Note: the PDK is modified. The flow below ran on IHP SG13G2 with a modified .lib file, in which the cells' delays, pin capacitances and power were randomly rescaled. The results are therefore not those of the original IHP SG13G2. The other PDK files (.lef, .gds, wire RC) are unchanged.

`src/rtl/lcd_nibble_driver_if.sv`:
```
// Byte request handshake between a host and the LCD nibble driver.
interface lcd_nibble_driver_if;
  logic       in_valid;
  logic       in_ready;
  logic       in_rs;
  logic [7:0] in_data;

  modport master (output in_valid, output in_rs, output in_data, input in_ready);
  modport slave  (input in_valid, input in_rs, input in_data, output in_ready);
endinterface

```
`src/rtl/lcd_nibble_driver.sv`:
```
// HD44780-style 4-bit write driver: runs the power-on init sequence, then
// sends host bytes as two enable-strobed nibbles followed by a settle wait.
module lcd_nibble_driver #(
  parameter int SETUP_CYC     = 16,
  parameter int E_HI_CYC      = 64,
  parameter int GAP_CYC       = 200,
  parameter int CMD_WAIT_CYC  = 8000,
  parameter int CLR_WAIT_CYC  = 340000,
  parameter int PWRUP_CYC     = 3000000,
  parameter int INIT_WAIT_CYC = 820000
) (
  input  logic                sys0_clk,
  input  logic                sys0_rstn,
  lcd_nibble_driver_if.slave  host,
  output logic                init_done,
  output logic                busy,
  output logic [3:0]          lcd_db,
  output logic                lcd_e,
  output logic                lcd_rs,
  output logic                lcd_rw
);

  function automatic int imax(input int a, input int b);
    return (a > b) ? a : b;
  endfunction

  localparam int MAX_CYC = imax(imax(imax(SETUP_CYC, E_HI_CYC), imax(GAP_CYC, CMD_WAIT_CYC)),
                                imax(imax(CLR_WAIT_CYC, PWRUP_CYC), INIT_WAIT_CYC));
  localparam int CNT_W = $clog2(MAX_CYC + 1);

  typedef logic [CNT_W-1:0] cnt_t;
  typedef enum logic [2:0] {PWRUP, INIT, IDLE, SETUP, EHI, GAP, WAIT} state_t;

  function automatic cnt_t ld(input int n);
    return cnt_t'(n - 1);
  endfunction

  // Steps 0-3 are lone high nibbles (3,3,3,2); steps 4-7 are full command bytes.
  function automatic logic [7:0] init_byte(input logic [2:0] step);
    case (step)
      3'd0, 3'd1, 3'd2: return 8'h30;
      3'd3:             return 8'h20;
      3'd4:             return 8'h28;
      3'd5:             return 8'h0C;
      3'd6:             return 8'h01;
      default:          return 8'h06;
    endcase
  endfunction

  state_t     state_q, state_d;
  cnt_t       cnt_q, cnt_d;
  logic [2:0] step_q, step_d;
  logic       hi_q, hi_d;
  logic       single_q, single_d;
  logic [7:0] byte_q, byte_d;
  logic [3:0] nib_q, nib_d;
  logic       rs_q, rs_d;
  logic       init_done_q, init_done_d;
  logic       ready;
  logic [7:0] ib;
  cnt_t       wait_len;

  always_ff @(posedge sys0_clk or negedge sys0_rstn) begin
    if (!sys0_rstn) begin
      state_q     <= PWRUP;
      cnt_q       <= ld(PWRUP_CYC);
      step_q      <= '0;
      hi_q        <= 1'b0;
      single_q    <= 1'b0;
      nib_q       <= '0;
      rs_q        <= 1'b0;
      init_done_q <= 1'b0;
    end else begin
      state_q     <= state_d;
      cnt_q       <= cnt_d;
      step_q      <= step_d;
      hi_q        <= hi_d;
      single_q    <= single_d;
      nib_q       <= nib_d;
      rs_q        <= rs_d;
      init_done_q <= init_done_d;
    end
  end

  always_ff @(posedge sys0_clk) begin
    byte_q <= byte_d;
  end

  // Clear/home commands need the long settle; the first init nibble has its own wait.
  always_comb begin
    wait_len = ld(CMD_WAIT_CYC);
    if (single_q) begin
      if (step_q == 3'd0) wait_len = ld(INIT_WAIT_CYC);
    end else if (!rs_q && (byte_q == 8'h01 || byte_q == 8'h02 || byte_q == 8'h03)) begin
      wait_len = ld(CLR_WAIT_CYC);
    end
  end

  always_comb begin
    state_d     = state_q;
    cnt_d       = cnt_q;
    step_d      = step_q;
    hi_d        = hi_q;
    single_d    = single_q;
    byte_d      = byte_q;
    nib_d       = nib_q;
    rs_d        = rs_q;
    init_done_d = init_done_q;
    ib          = init_byte(step_q);
    case (state_q)
      PWRUP: begin
        if (cnt_q == '0) state_d = INIT;
        else             cnt_d = cnt_q - cnt_t'(1);
      end
      INIT: begin
        state_d  = SETUP;
        cnt_d    = ld(SETUP_CYC);
        rs_d     = 1'b0;
        hi_d     = 1'b1;
        single_d = ~step_q[2];
        byte_d   = ib;
        nib_d    = ib[7:4];
      end
      IDLE: begin
        if (host.in_valid && init_done_q) begin
          state_d  = SETUP;
          cnt_d    = ld(SETUP_CYC);
          rs_d     = host.in_rs;
          byte_d   = host.in_data;
          nib_d    = host.in_data[7:4];
          hi_d     = 1'b1;
          single_d = 1'b0;
        end
      end
      SETUP: begin
        if (cnt_q == '0) begin
          state_d = EHI;
          cnt_d   = ld(E_HI_CYC);
        end else cnt_d = cnt_q - cnt_t'(1);
      end
      EHI: begin
        if (cnt_q == '0) begin
          state_d = GAP;
          cnt_d   = ld(GAP_CYC);
        end else cnt_d = cnt_q - cnt_t'(1);
      end
      GAP: begin
        if (cnt_q == '0) begin
          if (hi_q && !single_q) begin
            state_d = SETUP;
            cnt_d   = ld(SETUP_CYC);
            nib_d   = byte_q[3:0];
            hi_d    = 1'b0;
          end else begin
            state_d = WAIT;
            cnt_d   = wait_len;
          end
        end else cnt_d = cnt_q - cnt_t'(1);
      end
      WAIT: begin
        if (cnt_q == '0) begin
          if (init_done_q) begin
            state_d = IDLE;
          end else if (step_q == 3'd7) begin
            state_d     = IDLE;
            init_done_d = 1'b1;
          end else begin
            state_d = INIT;
            step_d  = step_q + 3'd1;
          end
        end else cnt_d = cnt_q - cnt_t'(1);
      end
      default: state_d = PWRUP;
    endcase
  end

  assign ready         = (state_q == IDLE) && init_done_q;
  assign host.in_ready = ready;
  assign busy          = ~ready;
  assign init_done     = init_done_q;
  assign lcd_e         = (state_q == EHI);
  assign lcd_db        = nib_q;
  assign lcd_rs        = rs_q;
  assign lcd_rw        = 1'b0;

endmodule
```
`src/flat_wrapper.sv`:
```
// flat-port wrapper written by rule: the top's interface ports become plain ports
module lcd_nibble_driver_flat 
#(
  parameter int SETUP_CYC     = 16,
  parameter int E_HI_CYC      = 64,
  parameter int GAP_CYC       = 200,
  parameter int CMD_WAIT_CYC  = 8000,
  parameter int CLR_WAIT_CYC  = 340000,
  parameter int PWRUP_CYC     = 3000000,
  parameter int INIT_WAIT_CYC = 820000
)
  (sys0_clk, sys0_rstn, init_done, busy, lcd_db, lcd_e, lcd_rs, lcd_rw, host_in_valid, host_in_rs, host_in_data, host_in_ready);
  lcd_nibble_driver_if host_i ();
  input  logic sys0_clk;
  input  logic sys0_rstn;
  output logic init_done;
  output logic busy;
  output logic [3:0] lcd_db;
  output logic lcd_e;
  output logic lcd_rs;
  output logic lcd_rw;
  input wire logic [$bits(host_i.in_valid)-1:0] host_in_valid;
  input wire logic [$bits(host_i.in_rs)-1:0] host_in_rs;
  input wire logic [$bits(host_i.in_data)-1:0] host_in_data;
  output wire logic [$bits(host_i.in_ready)-1:0] host_in_ready;
  assign host_i.in_valid = host_in_valid;
  assign host_i.in_rs = host_in_rs;
  assign host_i.in_data = host_in_data;
  assign host_in_ready = host_i.in_ready;
  lcd_nibble_driver #(.SETUP_CYC(SETUP_CYC), .E_HI_CYC(E_HI_CYC), .GAP_CYC(GAP_CYC), .CMD_WAIT_CYC(CMD_WAIT_CYC), .CLR_WAIT_CYC(CLR_WAIT_CYC), .PWRUP_CYC(PWRUP_CYC), .INIT_WAIT_CYC(INIT_WAIT_CYC)) u_core (.sys0_clk(sys0_clk), .sys0_rstn(sys0_rstn), .host(host_i), .init_done(init_done), .busy(busy), .lcd_db(lcd_db), .lcd_e(lcd_e), .lcd_rs(lcd_rs), .lcd_rw(lcd_rw));
endmodule
```
`config.mk`:
```
export PLATFORM = ihp-sg13g2
export DESIGN_NAME = lcd_nibble_driver_flat
export DESIGN_NICKNAME = d
export VERILOG_FILES = /design/src/rtl/lcd_nibble_driver_if.sv /design/src/rtl/lcd_nibble_driver.sv /design/src/flat_wrapper.sv
export SDC_FILE = /design/constraint.sdc
export NUM_CORES = 1
export LEC_CHECK = 0
export BUFFER_PORTS_ARGS = -buffer_cell sg13g2_buf_2
export CAP_MARGIN = 15
export CORE_MARGIN = 20
export CORE_UTILIZATION = 54
export CTS_CLUSTER_SIZE = 7
export DETAILED_ROUTE_END_ITERATION = 6
export LIB_FILES = /design/modified/sg13g2_stdcell_typ_1p20V_25C.lib
export PLACE_DENSITY = 0.75
export SKIP_CTS_REPAIR_TIMING = 1
export SLEW_MARGIN = 25
export SYNTH_ARGS = -nofsm -noshare
export SYNTH_HDL_FRONTEND = slang
export SYNTH_SLANG_ARGS = --single-unit
```
`constraint.sdc`:
```
create_clock -name sys0_clk -period 1.5 [get_ports sys0_clk]
set_clock_uncertainty 0.2 [all_clocks]
set_input_delay 0.3 -clock sys0_clk [delete_from_list [all_inputs] [get_ports sys0_clk]]
set_output_delay 0.3 -clock sys0_clk [all_outputs]
set_load 0.01 [all_outputs]
```
`ihp-sg13g2_excerpts/config.mk`:
```
# Some lines of ihp-sg13g2/config.mk
# A value set with ?= is a default, which the design's own settings replace.
export DONT_USE_CELLS += \
sg13g2_lgcp_1 \
sg13g2_sighold \
sg13g2_slgcp_1 \
sg13g2_dfrbp_2
export IO_PLACER_V ?= Metal2
export IO_PLACER_H ?= Metal3
export MIN_ROUTING_LAYER    ?= Metal2
export MAX_ROUTING_LAYER    ?= Metal5
```
`ihp-sg13g2_excerpts/tech.lef`:
```
# Some lines of ihp-sg13g2/lef/sg13g2_tech.lef
LAYER Metal1
  TYPE ROUTING ;
  DIRECTION HORIZONTAL ;
  PITCH 0.42 ;
  WIDTH 0.16 ;
END Metal1
LAYER Metal2
  TYPE ROUTING ;
  DIRECTION VERTICAL ;
  PITCH 0.48 ;
  WIDTH 0.20 ;
END Metal2
LAYER Metal3
  TYPE ROUTING ;
  DIRECTION HORIZONTAL ;
  PITCH 0.42 ;
  WIDTH 0.20 ;
END Metal3
LAYER Metal4
  TYPE ROUTING ;
  DIRECTION VERTICAL ;
  PITCH 0.48 ;
  WIDTH 0.20 ;
END Metal4
LAYER Metal5
  TYPE ROUTING ;
  DIRECTION HORIZONTAL ;
  PITCH 0.42 ;
  WIDTH 0.20 ;
END Metal5
# Some lines of ihp-sg13g2/lef/sg13g2_stdcell.lef
SITE CoreSite
  CLASS CORE ;
  SIZE 0.48 BY 3.78 ;
END CoreSite
```
`ihp-sg13g2_excerpts/setRC.tcl`:
```
# Some lines of ihp-sg13g2/setRC.tcl
# kohm/um and pF/um, for estimates until the routed wires are extracted.
set_layer_rc -layer Metal2 -resistance 2.53519E-03 -capacitance 1.69121E-04
set_layer_rc -layer Metal3 -resistance 1.54329E-03 -capacitance 1.82832E-04
set_layer_rc -layer Metal4 -resistance 6.31424E-04 -capacitance 1.66454E-04
set_layer_rc -layer Metal5 -resistance 6.84051E-04 -capacitance 8.57431E-05
set_wire_rc -signal -resistance 2.07259E-03 -capacitance 1.73072E-04
set_wire_rc -clock -resistance 2.48603E-03 -capacitance 1.44812E-04
```
`ihp-sg13g2_excerpts/modified/cells.lib`:
```
/* modified .lib: these are not the original PDK's values */
/* An excerpt, not the whole library; the values are the modified ones that the flow read. Cells:
   for some kinds of gate, the type with the most total area after synthesis. Some cells of the
   worst setup path after synthesis are included. Some of that path's arcs have their delay table,
   with only the index points near the path's slews and loads. Of an arc's conditions, only those
   that set its delay on the path are kept. The other tables are samples, cut to their first index
   points. Other cells, attributes and tables are omitted. */
/* /design/modified/sg13g2_stdcell_typ_1p20V_25C.lib (modified) */
library (sg13g2_stdcell_typ_1p20V_25C) {
  delay_model : table_lookup;
  capacitive_load_unit (1,pf);
  leakage_power_unit : "1pW";
  time_unit : "1ns";
  voltage_unit : "1V";
  nom_voltage : 1.2;
  power_lut_template (POWER_7x7ds1) {
    variable_1 : input_transition_time;
    variable_2 : total_output_net_capacitance;
  }
  lu_table_template (TIMING_DELAY_7x7ds1) {
    variable_1 : input_net_transition;
    variable_2 : total_output_net_capacitance;
  }
  power_lut_template (passive_POWER_7x1ds1) {
    variable_1 : input_transition_time;
  }
  cell (sg13g2_a21oi_1) {
    area : 9.072;
    cell_leakage_power : 75.5548;
    pin (Y) {
      direction : "output";
      function : "!((A1*A2)+B1)";
    }
    pin (A1) {
      direction : "input";
      capacitance : 0.00271253;
      rise_capacitance : 0.00268733;
      fall_capacitance : 0.00273773;
    }
    pin (A2) {
      direction : "input";
      capacitance : 0.00274454;
      rise_capacitance : 0.00278624;
      fall_capacitance : 0.00270284;
    }
    pin (B1) {
      direction : "input";
      capacitance : 0.00259046;
      rise_capacitance : 0.00265392;
      fall_capacitance : 0.00252701;
    }
  }
  cell (sg13g2_a221oi_1) {
    area : 14.5152;
    pin (Y) {
      direction : "output";
      function : "!((A1*A2)+(B1*B2)+C1)";
      timing () {
        related_pin : "A1";
        timing_sense : negative_unate;
        timing_type : combinational;
        when : "(A2 * B1 * !B2 * !C1)";
        cell_rise (TIMING_DELAY_7x7ds1) {
          index_1 ("0.0186, 0.0966");
          index_2 ("0.001, 0.0234, 0.039");
          values ( \
            "0.0918394, 0.264321, 0.382632", \
            "0.116218, 0.290508, 0.409113" \
          );
        }
      }
    }
    pin (A1) {
      direction : "input";
      capacitance : 0.0026699;
      rise_capacitance : 0.00264712;
      fall_capacitance : 0.00269266;
    }
    pin (A2) {
      direction : "input";
      capacitance : 0.00270222;
      rise_capacitance : 0.00274568;
      fall_capacitance : 0.00265877;
    }
    pin (B1) {
      direction : "input";
      capacitance : 0.00263208;
      rise_capacitance : 0.00262459;
      fall_capacitance : 0.00263956;
    }
    pin (B2) {
      direction : "input";
      capacitance : 0.00271853;
      rise_capacitance : 0.00277672;
      fall_capacitance : 0.00266035;
    }
    pin (C1) {
      direction : "input";
      capacitance : 0.00257031;
      rise_capacitance : 0.00264003;
      fall_capacitance : 0.00250059;
    }
  }
  cell (sg13g2_and2_1) {
    area : 9.072;
    cell_leakage_power : 115.592;
    pin (X) {
      direction : "output";
      function : "(A*B)";
      timing () {
        related_pin : "B";
        timing_sense : positive_unate;
        timing_type : combinational;
        cell_fall (TIMING_DELAY_7x7ds1) {
          index_1 ("0.0186, 0.0966");
          index_2 ("0.001, 0.0234, 0.039");
          values ( \
            "0.0516136, 0.0990906, 0.128535", \
            "0.0817874, 0.130214, 0.15978" \
          );
        }
      }
    }
    pin (A) {
      direction : "input";
      capacitance : 0.00320363;
      rise_capacitance : 0.00320591;
      fall_capacitance : 0.00320133;
    }
    pin (B) {
      direction : "input";
      capacitance : 0.00319551;
      rise_capacitance : 0.00326277;
      fall_capacitance : 0.00312825;
    }
  }
  cell (sg13g2_buf_1) {
    area : 7.2576;
    cell_leakage_power : 70.6029;
    pin (X) {
      direction : "output";
      function : "A";
    }
    pin (A) {
      direction : "input";
      capacitance : 0.00269343;
      rise_capacitance : 0.00272835;
      fall_capacitance : 0.00265852;
    }
  }
  cell (sg13g2_buf_4) {
    area : 14.5152;
    pin (X) {
      direction : "output";
      function : "A";
      timing () {
        related_pin : "A";
        timing_sense : positive_unate;
        timing_type : combinational;
        cell_fall (TIMING_DELAY_7x7ds1) {
          index_1 ("0.0186, 0.0966");
          index_2 ("0.001, 0.0936");
          values ( \
            "0.0368423, 0.0747211", \
            "0.0589086, 0.0973824" \
          );
        }
      }
    }
    pin (A) {
      direction : "input";
      capacitance : 0.00440556;
      rise_capacitance : 0.00459245;
      fall_capacitance : 0.00421868;
    }
  }
  cell (sg13g2_dfrbpq_1) {
    area : 48.9888;
    cell_leakage_power : 454.359;
    pin (Q) {
      direction : "output";
      function : "IQ";
      timing () {
        related_pin : "CLK";
        timing_sense : non_unate;
        timing_type : rising_edge;
        cell_rise (TIMING_DELAY_7x7ds1) {
          index_1 ("0.0186, 0.0966");
          index_2 ("0.001, 0.0234");
          values ( \
            "0.151623, 0.214909", \
            "0.188067, 0.251911" \
          );
        }
      }
    }
    pin (CLK) {
      direction : "input";
      capacitance : 0.00340671;
      rise_capacitance : 0.0036523;
      fall_capacitance : 0.00312018;
      internal_power () {
        rise_power (passive_POWER_7x1ds1) {
          index_1 ("0.0186, 0.0966, 0.174");
          values ( \
            "0.0131457, 0.012686, 0.0127174" \
          );
        }
      }
    }
    pin (D) {
      direction : "input";
      capacitance : 0.00174613;
      rise_capacitance : 0.00173372;
      fall_capacitance : 0.00175856;
    }
    pin (RESET_B) {
      direction : "input";
      capacitance : 0.00625659;
      rise_capacitance : 0.00626881;
      fall_capacitance : 0.00624641;
    }
    ff (IQ,IQN) {
      clear : "RESET_B'";
      clocked_on : "CLK";
      next_state : "D";
    }
  }
  cell (sg13g2_inv_1) {
    area : 5.4432;
    cell_leakage_power : 52.9227;
    pin (Y) {
      direction : "output";
      function : "!(A)";
      timing () {
        related_pin : "A";
        timing_sense : negative_unate;
        timing_type : combinational;
        cell_rise (TIMING_DELAY_7x7ds1) {
          index_1 ("0.0186, 0.0966");
          index_2 ("0.001, 0.0234, 0.039");
          values ( \
            "0.0183026, 0.0755582, 0.114042", \
            "0.0354517, 0.113367, 0.153384" \
          );
        }
      }
    }
    pin (A) {
      direction : "input";
      capacitance : 0.00398576;
      rise_capacitance : 0.00405769;
      fall_capacitance : 0.00391384;
    }
  }
  cell (sg13g2_mux2_1) {
    area : 18.144;
    cell_leakage_power : 100.999;
    pin (X) {
      direction : "output";
      function : "(!S*A0)+(S*A1)";
      timing () {
        related_pin : "A0";
        timing_sense : positive_unate;
        timing_type : combinational;
        cell_rise (TIMING_DELAY_7x7ds1) {
          index_1 ("0.0186, 0.0966");
          index_2 ("0.001, 0.0234, 0.039");
          values ( \
            "0.0552114, 0.104564, 0.135585", \
            "0.0800298, 0.129615, 0.160704" \
          );
        }
      }
    }
    pin (A0) {
      direction : "input";
      capacitance : 0.00300299;
      rise_capacitance : 0.00304885;
      fall_capacitance : 0.00295713;
    }
    pin (A1) {
      direction : "input";
      capacitance : 0.00311538;
      rise_capacitance : 0.00316105;
      fall_capacitance : 0.00306971;
    }
    pin (S) {
      direction : "input";
      capacitance : 0.00545433;
      rise_capacitance : 0.00550432;
      fall_capacitance : 0.00540435;
    }
  }
  cell (sg13g2_nand2_1) {
    area : 7.2576;
    cell_leakage_power : 72.3086;
    pin (Y) {
      direction : "output";
      function : "!(A*B)";
    }
    pin (A) {
      direction : "input";
      capacitance : 0.00291479;
      rise_capacitance : 0.00295692;
      fall_capacitance : 0.00287266;
    }
    pin (B) {
      direction : "input";
      capacitance : 0.0030079;
      rise_capacitance : 0.00312699;
      fall_capacitance : 0.0028888;
    }
  }
  cell (sg13g2_nand4_1) {
    area : 10.8864;
    pin (Y) {
      direction : "output";
      function : "!(A*B*C*D)";
      timing () {
        related_pin : "A";
        timing_sense : negative_unate;
        timing_type : combinational;
        cell_fall (TIMING_DELAY_7x7ds1) {
          index_1 ("0.0186, 0.0966");
          index_2 ("0.001, 0.0234");
          values ( \
            "0.0548565, 0.226762", \
            "0.0799524, 0.258721" \
          );
        }
      }
    }
    pin (A) {
      direction : "input";
      capacitance : 0.00289974;
      rise_capacitance : 0.00293149;
      fall_capacitance : 0.00286798;
    }
    pin (B) {
      direction : "input";
      capacitance : 0.00304044;
      rise_capacitance : 0.00313805;
      fall_capacitance : 0.00294283;
    }
    pin (C) {
      direction : "input";
      capacitance : 0.00305936;
      rise_capacitance : 0.0031698;
      fall_capacitance : 0.00294892;
    }
    pin (D) {
      direction : "input";
      capacitance : 0.00302933;
      rise_capacitance : 0.00315248;
      fall_capacitance : 0.00290619;
    }
  }
  cell (sg13g2_nor2_1) {
    area : 7.2576;
    cell_leakage_power : 43.9495;
    pin (Y) {
      direction : "output";
      function : "!(A+B)";
      internal_power () {
        related_pin : "B";
        rise_power (POWER_7x7ds1) {
          index_1 ("0.0186, 0.0966");
          index_2 ("0.001, 0.0234, 0.039");
          values ( \
            "0.00360701, 0.00428166, 0.00428571", \
            "0.00347231, 0.00387265, 0.00393001" \
          );
        }
      }
    }
    pin (A) {
      direction : "input";
      capacitance : 0.00374004;
      rise_capacitance : 0.00370498;
      fall_capacitance : 0.00377509;
    }
    pin (B) {
      direction : "input";
      capacitance : 0.00359044;
      rise_capacitance : 0.00368111;
      fall_capacitance : 0.00349977;
    }
  }
  cell (sg13g2_nor4_2) {
    area : 21.7728;
    pin (Y) {
      direction : "output";
      function : "!(A+B+C+D)";
      timing () {
        related_pin : "B";
        timing_sense : negative_unate;
        timing_type : combinational;
        cell_rise (TIMING_DELAY_7x7ds1) {
          index_1 ("0.174, 0.3294, 0.6408");
          index_2 ("0.001, 0.0468, 0.078");
          values ( \
            "0.129007, 0.373354, 0.534542", \
            "0.1488, 0.408384, 0.57044", \
            "0.172683, 0.470711, 0.639846" \
          );
        }
      }
    }
    pin (A) {
      direction : "input";
      capacitance : 0.00708342;
      rise_capacitance : 0.00700159;
      fall_capacitance : 0.00716524;
    }
    pin (B) {
      direction : "input";
      capacitance : 0.00703211;
      rise_capacitance : 0.00701077;
      fall_capacitance : 0.00705344;
    }
    pin (C) {
      direction : "input";
      capacitance : 0.00697663;
      rise_capacitance : 0.00701118;
      fall_capacitance : 0.00694208;
    }
    pin (D) {
      direction : "input";
      capacitance : 0.00680678;
      rise_capacitance : 0.00703398;
      fall_capacitance : 0.00657959;
    }
  }
  cell (sg13g2_o21ai_1) {
    area : 9.072;
    cell_leakage_power : 81.0496;
    pin (Y) {
      direction : "output";
      function : "!((A1+A2)*B1)";
      timing () {
        related_pin : "A2";
        timing_sense : negative_unate;
        timing_type : combinational;
        cell_fall (TIMING_DELAY_7x7ds1) {
          index_1 ("0.0186, 0.0966");
          index_2 ("0.001, 0.0234");
          values ( \
            "0.0405021, 0.137683", \
            "0.0644426, 0.173803" \
          );
        }
      }
      internal_power () {
        related_pin : "B1";
        rise_power (POWER_7x7ds1) {
          index_1 ("0.0186, 0.0966, 0.174");
          index_2 ("0.001, 0.0234, 0.039");
          values ( \
            "0.00283087, 0.00368933, 0.00367658", \
            "0.0025745, 0.00329479, 0.00335993", \
            "0.00282236, 0.00305299, 0.00328092" \
          );
        }
      }
    }
    pin (A1) {
      direction : "input";
      capacitance : 0.00313554;
      rise_capacitance : 0.00322169;
      fall_capacitance : 0.0030494;
    }
    pin (A2) {
      direction : "input";
      capacitance : 0.00310676;
      rise_capacitance : 0.00328061;
      fall_capacitance : 0.0029329;
    }
    pin (B1) {
      direction : "input";
      capacitance : 0.00298496;
      rise_capacitance : 0.00306865;
      fall_capacitance : 0.00290127;
    }
  }
  cell (sg13g2_or2_1) {
    area : 9.072;
    cell_leakage_power : 89.6181;
    pin (X) {
      direction : "output";
      function : "(A+B)";
      timing () {
        related_pin : "A";
        timing_sense : positive_unate;
        timing_type : combinational;
        cell_rise (TIMING_DELAY_7x7ds1) {
          index_1 ("0.0186, 0.0966, 0.174");
          index_2 ("0.001, 0.0234, 0.039");
          values ( \
            "0.045657, 0.0990962, 0.134277", \
            "0.0757596, 0.129623, 0.164846", \
            "0.0951726, 0.14974, 0.18493" \
          );
        }
      }
    }
    pin (A) {
      direction : "input";
      capacitance : 0.00318469;
      rise_capacitance : 0.0031725;
      fall_capacitance : 0.00319687;
    }
    pin (B) {
      direction : "input";
      capacitance : 0.00296328;
      rise_capacitance : 0.00303016;
      fall_capacitance : 0.0028964;
    }
  }
  cell (sg13g2_tiehi) {
    area : 7.2576;
    cell_leakage_power : 41.2269;
    pin (L_HI) {
      direction : "output";
      function : "1";
    }
  }
  cell (sg13g2_xnor2_1) {
    area : 14.5152;
    cell_leakage_power : 114.913;
    pin (Y) {
      direction : "output";
      function : "!(A^B)";
      timing () {
        related_pin : "A";
        timing_sense : non_unate;
        timing_type : combinational;
        cell_rise (TIMING_DELAY_7x7ds1) {
          index_1 ("0.0186, 0.0966, 0.174");
          index_2 ("0.001, 0.0234, 0.039");
          values ( \
            "0.0402531, 0.137947, 0.204497", \
            "0.060634, 0.161751, 0.22857", \
            "0.0732949, 0.182312, 0.249708" \
          );
        }
      }
    }
    pin (A) {
      direction : "input";
      capacitance : 0.00697102;
      rise_capacitance : 0.00701218;
      fall_capacitance : 0.00692986;
    }
    pin (B) {
      direction : "input";
      capacitance : 0.0063095;
      rise_capacitance : 0.00633592;
      fall_capacitance : 0.00628309;
    }
  }
}
```
# results with the modified .lib
== Word-level counts from Yosys, hierarchy flattened ==
Index checks and enable logic that the tools add are counted.
Word-level totals
  register bits: 44
  output and inout port bits: 10
  word-level logic and storage cells: 98
Operators by class
  add/sub/neg operators: 2
  eq/ne operators: 24
  muxes and demuxes: 37
  bitwise logic cells: 4
  reduce and logical (&&, ||, !) cells: 22
Operator list (number)
  22-bit two-way mux: 7
  22-bit case mux with 6 select lines: 1
  6-bit case mux with 5 select lines: 1
  3-bit two-way mux: 8
  22-bit logical NOT: 1
  22-bit by 1-bit subtractor with 22-bit output (second input constant): 1
  3-bit equality test (second input constant): 7
  3-bit case mux with 7 select lines: 1
  20-bit two-way mux: 1
  19-bit two-way mux: 1
  8-bit by 2-bit equality test with 1-bit output (second input constant): 2
  8-bit case mux with 2 select lines: 1
  2-bit by 1-bit inequality test with 1-bit output (second input constant): 7
  3-bit by 2-bit equality test with 1-bit output (second input constant): 4
  4-bit two-way mux: 3
  4-bit case mux with 3 select lines: 1
  8-bit by 1-bit equality test with 1-bit output (second input constant): 1
  8-bit two-way mux: 1
  4-bit AND reduction: 2
  1-bit two-way mux: 7
  3-bit by 1-bit equality test with 1-bit output (second input constant): 2
  3-bit logical NOT: 2
  6-bit AND reduction: 1
  6-bit nonzero test: 1
  15 further kinds: 25

== Depth between registers and ports, before layout ==
  depth after elaboration: 9
  depth in mapped cells: 10

== Worst setup path before layout ==
OpenSTA, ideal clock, no wires.
  kind: reg2reg
  start: register u_core.cnt_q[0]
  end: register u_core.cnt_q[4]
  arrival time: 1.150 ns
  setup slack: 0.018 ns
  stages on the path, launching flop included: 10
  period minus slack after synthesis: 1.482 ns
  cells stage by stage: dfrbpq_1 nand4_1 nor4_2 and3_1 buf_4 o21ai_1 and2_1 buf_4 buf_2 a221oi_1
Between the ends
  longest elaborated chain between the ends: 3
  elaborated cells on any way between the ends: 9
RTL lines
  from (decl): line lcd_nibble_driver.sv:51  | cnt_t cnt_q, cnt_d;
  from (signal assigned): line lcd_nibble_driver.sv:66  | cnt_q <= ld(PWRUP_CYC);
  from (signal assigned): line lcd_nibble_driver.sv:75  | cnt_q <= cnt_d;
  22-bit by 1-bit subtractor with 22-bit output or 22-bit logical NOT (tied branches)
  22-bit two-way mux, or another cell as far along: line lcd_nibble_driver.sv:136  | if (cnt_q == '0) begin
  22-bit case mux with 6 select lines or 3-bit AND reduction (tied branches)
Parallel ways exist; a longest one is shown, timed or not. The select of a mux whose other input is x is not followed.
A chain may end at the register's enable or synchronous reset.

== Final worst setup path ==
  start: register u_core.cnt_q[8]
  end: register u_core.cnt_q[8]
Same word-level chain as after synthesis.

== The excerpt's cells in the synthesized netlist ==
Instances and area
  dfrbpq_1: number 44, area 2155.5 µm²
  o21ai_1: number 45, area 408.2 µm²
  nor2_1: number 34, area 246.8 µm²
  a21oi_1: number 23, area 208.7 µm²
  nand2_1: number 27, area 196.0 µm²
  and2_1: number 16, area 145.2 µm²
  inv_1: number 23, area 125.2 µm²
  mux2_1: number 4, area 72.6 µm²
  xnor2_1: number 5, area 72.6 µm²
  buf_1: number 9, area 65.3 µm²
  or2_1: number 6, area 54.4 µm²
  nand4_1: number 4, area 43.5 µm²
  nor4_2: number 2, area 43.5 µm²
  buf_4: number 2, area 29.0 µm²
  a221oi_1: number 1, area 14.5 µm²
  tiehi: number 1, area 7.3 µm²
  types not in the excerpt (17): number 87, area 921.1 µm²
  total: number 333, area 4809.4 µm²

== Worst setup path after synthesis, arc by arc ==
OpenSTA, ideal clock, no wires.
Start of the path
  kind: reg2reg
  clock arrival at the launching flip-flop: 0.0000 ns
Arc by arc
  dfrbpq_1: pins CLK->Q, edge in and out rise->rise, input transition 0.0000 ns, load 0.0219 pF, arc delay 0.2018 ns
  nand4_1: pins A->Y, edge in and out rise->fall, input transition 0.0944 ns, load 0.0137 pF, arc delay 0.1807 ns
  nor4_2: pins B->Y, edge in and out fall->rise, input transition 0.1811 ns, load 0.0156 pF, arc delay 0.2082 ns
  and3_1: pins A->X, edge in and out rise->rise, input transition 0.1726 ns, load 0.0046 pF, arc delay 0.1318 ns
  buf_4: pins A->X, edge in and out rise->rise, input transition 0.0354 ns, load 0.0313 pF, arc delay 0.0618 ns
  o21ai_1: pins A2->Y, edge in and out rise->fall, input transition 0.0286 ns, load 0.0087 pF, arc delay 0.0773 ns
  and2_1: pins B->X, edge in and out fall->fall, input transition 0.0803 ns, load 0.0042 pF, arc delay 0.0824 ns
  buf_4: pins A->X, edge in and out fall->fall, input transition 0.0220 ns, load 0.0231 pF, arc delay 0.0468 ns
  buf_2: pins A->X, edge in and out fall->fall, input transition 0.0192 ns, load 0.0282 pF, arc delay 0.0577 ns
  a221oi_1: pins A1->Y, edge in and out fall->rise, input transition 0.0325 ns, load 0.0017 pF, arc delay 0.1018 ns
At the end point
  arrival time: 1.1504 ns
  data required time: 1.1688 ns
  setup slack: 0.0184 ns

# results with the modified .lib
==> flow_metrics.env <==
export IMPL_run_status="complete, no violations"
export IMPL_synth_area_leader_cell="dfrbpq_1"
export IMPL_setup_slack_ps=26.30
export IMPL_clk_latency_ps=130
export IMPL_wl_per_cell_um=22.21
export IMPL_cts_tree="done"
export IMPL_hp_start="u_core.lcd_db[1]$_DFFE_PN0P_"
export IMPL_start_kind="flip-flop"
export IMPL_cp_data_arrival_time_ps=1270
export IMPL_end_kind="flip-flop"
export IMPL_antenna_cells=0
export IMPL_fin_nets=437
export IMPL_hold_path_class="flip-flop to flip-flop"
export IMPL_synthFlopType="dfrbpq_1"
export IMPL_die_width_um=134.4
export IMPL_first_global_vias=2580
export IMPL_ys_warn_count=1
export IMPL_post_synth_top_count_cell="o21ai_1"
export IMPL_gp_congestion=0.4806
export IMPL_fin_crit_sh=0.9825
export IMPL_clock_sinks=44
export IMPL_placed_cells=397
export IMPL_syn_area_per_cell_um2=14.44
export IMPL_grt_max_degree=9
export IMPL_antenna_found_initial=0
export IMPL_io_buffers=20
export IMPL_slew_headroom=0.9028
export IMPL_r2r_start="u_core.cnt_q[8]$_DFFE_PN0P_"
export IMPL_worstSetupPathType="flip-flop to flip-flop"
export IMPL_hold_path_cell_count=1
export IMPL_drv_fanout=0
export IMPL_reg2reg_slack_ps=30
export IMPL_syn2layout_area_growth_pct=17.77
export IMPL_rows=24
export IMPL_hold_slack_ps=78.67
export IMPL_synth_top_area_frac=0.4482
export IMPL_wl_mm=9.484
export IMPL_via_per_inst=6.073
export IMPL_firstDrtPassIters=4
export IMPL_crit_required_ps=1300
export IMPL_setup_violations=0
export IMPL_synthTopCellsByCount="o21ai_1 (45), dfrbpq_1 (44), nor2_1 (34)"
export IMPL_fillers=451
export IMPL_yosysUniqueCellTypes=33
export IMPL_ir_worst_vdd_mv=5.260
export IMPL_cts_buffers=9
export IMPL_drv_cap=0
export IMPL_wl_metal3_mm=4.377
export IMPL_maxSlewViolCount=0
export IMPL_drcViolationCount=0
export IMPL_r2r_cells=11
export IMPL_fin_area_um2=5665
export IMPL_grt_use_total=0.07411
export IMPL_clkSlewWorstSetupHoldPaths_ps=30
export IMPL_finalCriticalPeriod_ps=1474
export IMPL_ys_seq_elements=44
export IMPL_grt_pass1_wl_mm=14.98
export IMPL_ios=22
export IMPL_final_core_util=0.6637
export IMPL_root_buffer="buf_4"
export IMPL_cts_max_level=3
export IMPL_ys_seq_area_frac=0.4482
export IMPL_vias=2593
export IMPL_ant_nets=0
export IMPL_fmax_ghz=0.6786
export IMPL_worst_slew_pin_slew_ps=243.8
export IMPL_rr_endpoint="u_core.cnt_q[8]$_DFFE_PN0P_"
export IMPL_dp_slack_ps=-45.13
export IMPL_clockBufferDepth=2
export IMPL_syn_inst=333
export IMPL_cellPowerDensity_nw_per_um2=450.3
export IMPL_drive_above_1_share=0.1429
export IMPL_dieArea_um2=18060
export IMPL_instances_no_fill=427
export IMPL_taps=0
export IMPL_p_leak_nw=149.3
export IMPL_dp_hpwl_mm=7.314
export IMPL_whs_endpoint="u_core.lcd_db[1]$_DFFE_PN0P_"
export IMPL_post_dp_cell_area_um2=5305
export IMPL_start_util=0.5636
export IMPL_cp_max_fo=6
export IMPL_p_total_mw=2.551
export IMPL_wl_metal2_mm=4.826
export IMPL_grt_overflow=0
export IMPL_syn_cell_area_um2=4810
export IMPL_die_h_um=134.4
export IMPL_drtIter0Drc=161
export IMPL_hold_viol=0
export IMPL_tns_ps=0
export IMPL_maxUsedRoutingLayer="Metal4"
export IMPL_wl_metal4_um=281
export IMPL_ys_top_cells_by_area="dfrbpq_1 (45%), o21ai_1 (8.5%), nor2_1 (5.1%)"
export IMPL_coreArea_um2=8535
## placed cells by master, fill, tap and decap left out
master / n
nand2_2: 1
dfrbpq_1: 43
a21o_1: 10
dfrbpq_2: 1
a22oi_1: 16
nand2_1: 27
or2_1: 5
nand2b_1: 13
xnor2_1: 5
nor2_1: 34
or4_1: 1
and4_1: 1
nor4_2: 3
or2_2: 1
mux2_1: 4
nor4_1: 4
a221oi_1: 1
nand3_1: 13
nor3_2: 3
buf_8: 2
o21ai_1: 45
and2_2: 2
buf_4: 10
and3_2: 1
nand4_1: 4
buf_1: 54
inv_1: 27
nor3_1: 6
nor2b_1: 4
and2_1: 14
a21oi_1: 22
tiehi: 8
a21oi_2: 4
a21o_2: 1
buf_2: 32
nand3b_1: 4
tielo: 1
## worst max path at each step
stage,slack [ps],endpoint,startpoint
2_1_floorplan,20,u_core.cnt_q[4]$_DFFE_PN1P_,u_core.cnt_q[0]$_DFFE_PN1P_
3_3_place_gp,10,u_core.cnt_q[7]$_DFFE_PN1P_,u_core.cnt_q[8]$_DFFE_PN0P_
3_5_place_dp,-50,u_core.cnt_q[7]$_DFFE_PN1P_,u_core.cnt_q[8]$_DFFE_PN0P_
4_1_cts,-60,u_core.cnt_q[7]$_DFFE_PN1P_,u_core.cnt_q[8]$_DFFE_PN0P_
5_1_grt,-40,u_core.cnt_q[8]$_DFFE_PN0P_,u_core.cnt_q[8]$_DFFE_PN0P_
6_report,30,u_core.cnt_q[8]$_DFFE_PN0P_,u_core.cnt_q[8]$_DFFE_PN0P_
## metal layers
metal | track usage | vias up
Metal5 | 0 | -
Metal4 | 0 | 0
Metal3 | 0.1220 | 58
Metal2 | 0.1816 | 1171
Metal1 | - | 1364
## report_power, final
group          total [mW]  internal, mW  switching (mW)
Clock               0.702         0.391           0.311
Combinational      0.0374        0.0159          0.0214
Sequential           1.81          1.81               0
Total                2.55          2.22           0.332
## cell families after synthesis
group,synth area share
other,0.003018
AND/OR/NAND/NOR,0.2596
multiplexers,0.01509
AO/OA/AOI/OAI,0.2059
flip-flops,0.4482
buffers and inverters,0.05319
XOR/XNOR,0.01509
## registers in the layout (all words and copies together) (netlist names)
| name | cells |
|---|---|
| u_core.hi_q | 1 |
| u_core.cnt_q | 22 |
| u_core.step_q | 3 |
| u_core.lcd_rs | 1 |
| u_core.lcd_db | 4 |
| u_core.byte_q | 8 |
| u_core.init_done | 1 |
| u_core.state_q | 3 |
| u_core.single_q | 1 |
## critical path, stage by stage, from the launching register on
cell	delay, ps
dfrbpq_2	190
nand3b_1	100
buf_2	60
nor4_2	120
buf_2	70
and3_2	130
buf_8	50
o21ai_1	90
nand2_2	80
buf_1	80
o21ai_1	90
o21ai_1	70
## area by class of cell
cell class	count	area [um^2]	share of cell area
Clock buffer	9	130.6	0.02306
Clock inverter	4	21.77	0.003844
Inverter	23	125.2	0.02210
Multi-Input combinational cell	249	2420	0.4273
Sequential cell	44	2157	0.3808
Tie cell	9	65.32	0.01153
Timing Repair Buffer	89	743.9	0.1313
No activity file was read; power rests on OpenSTA's default activity.
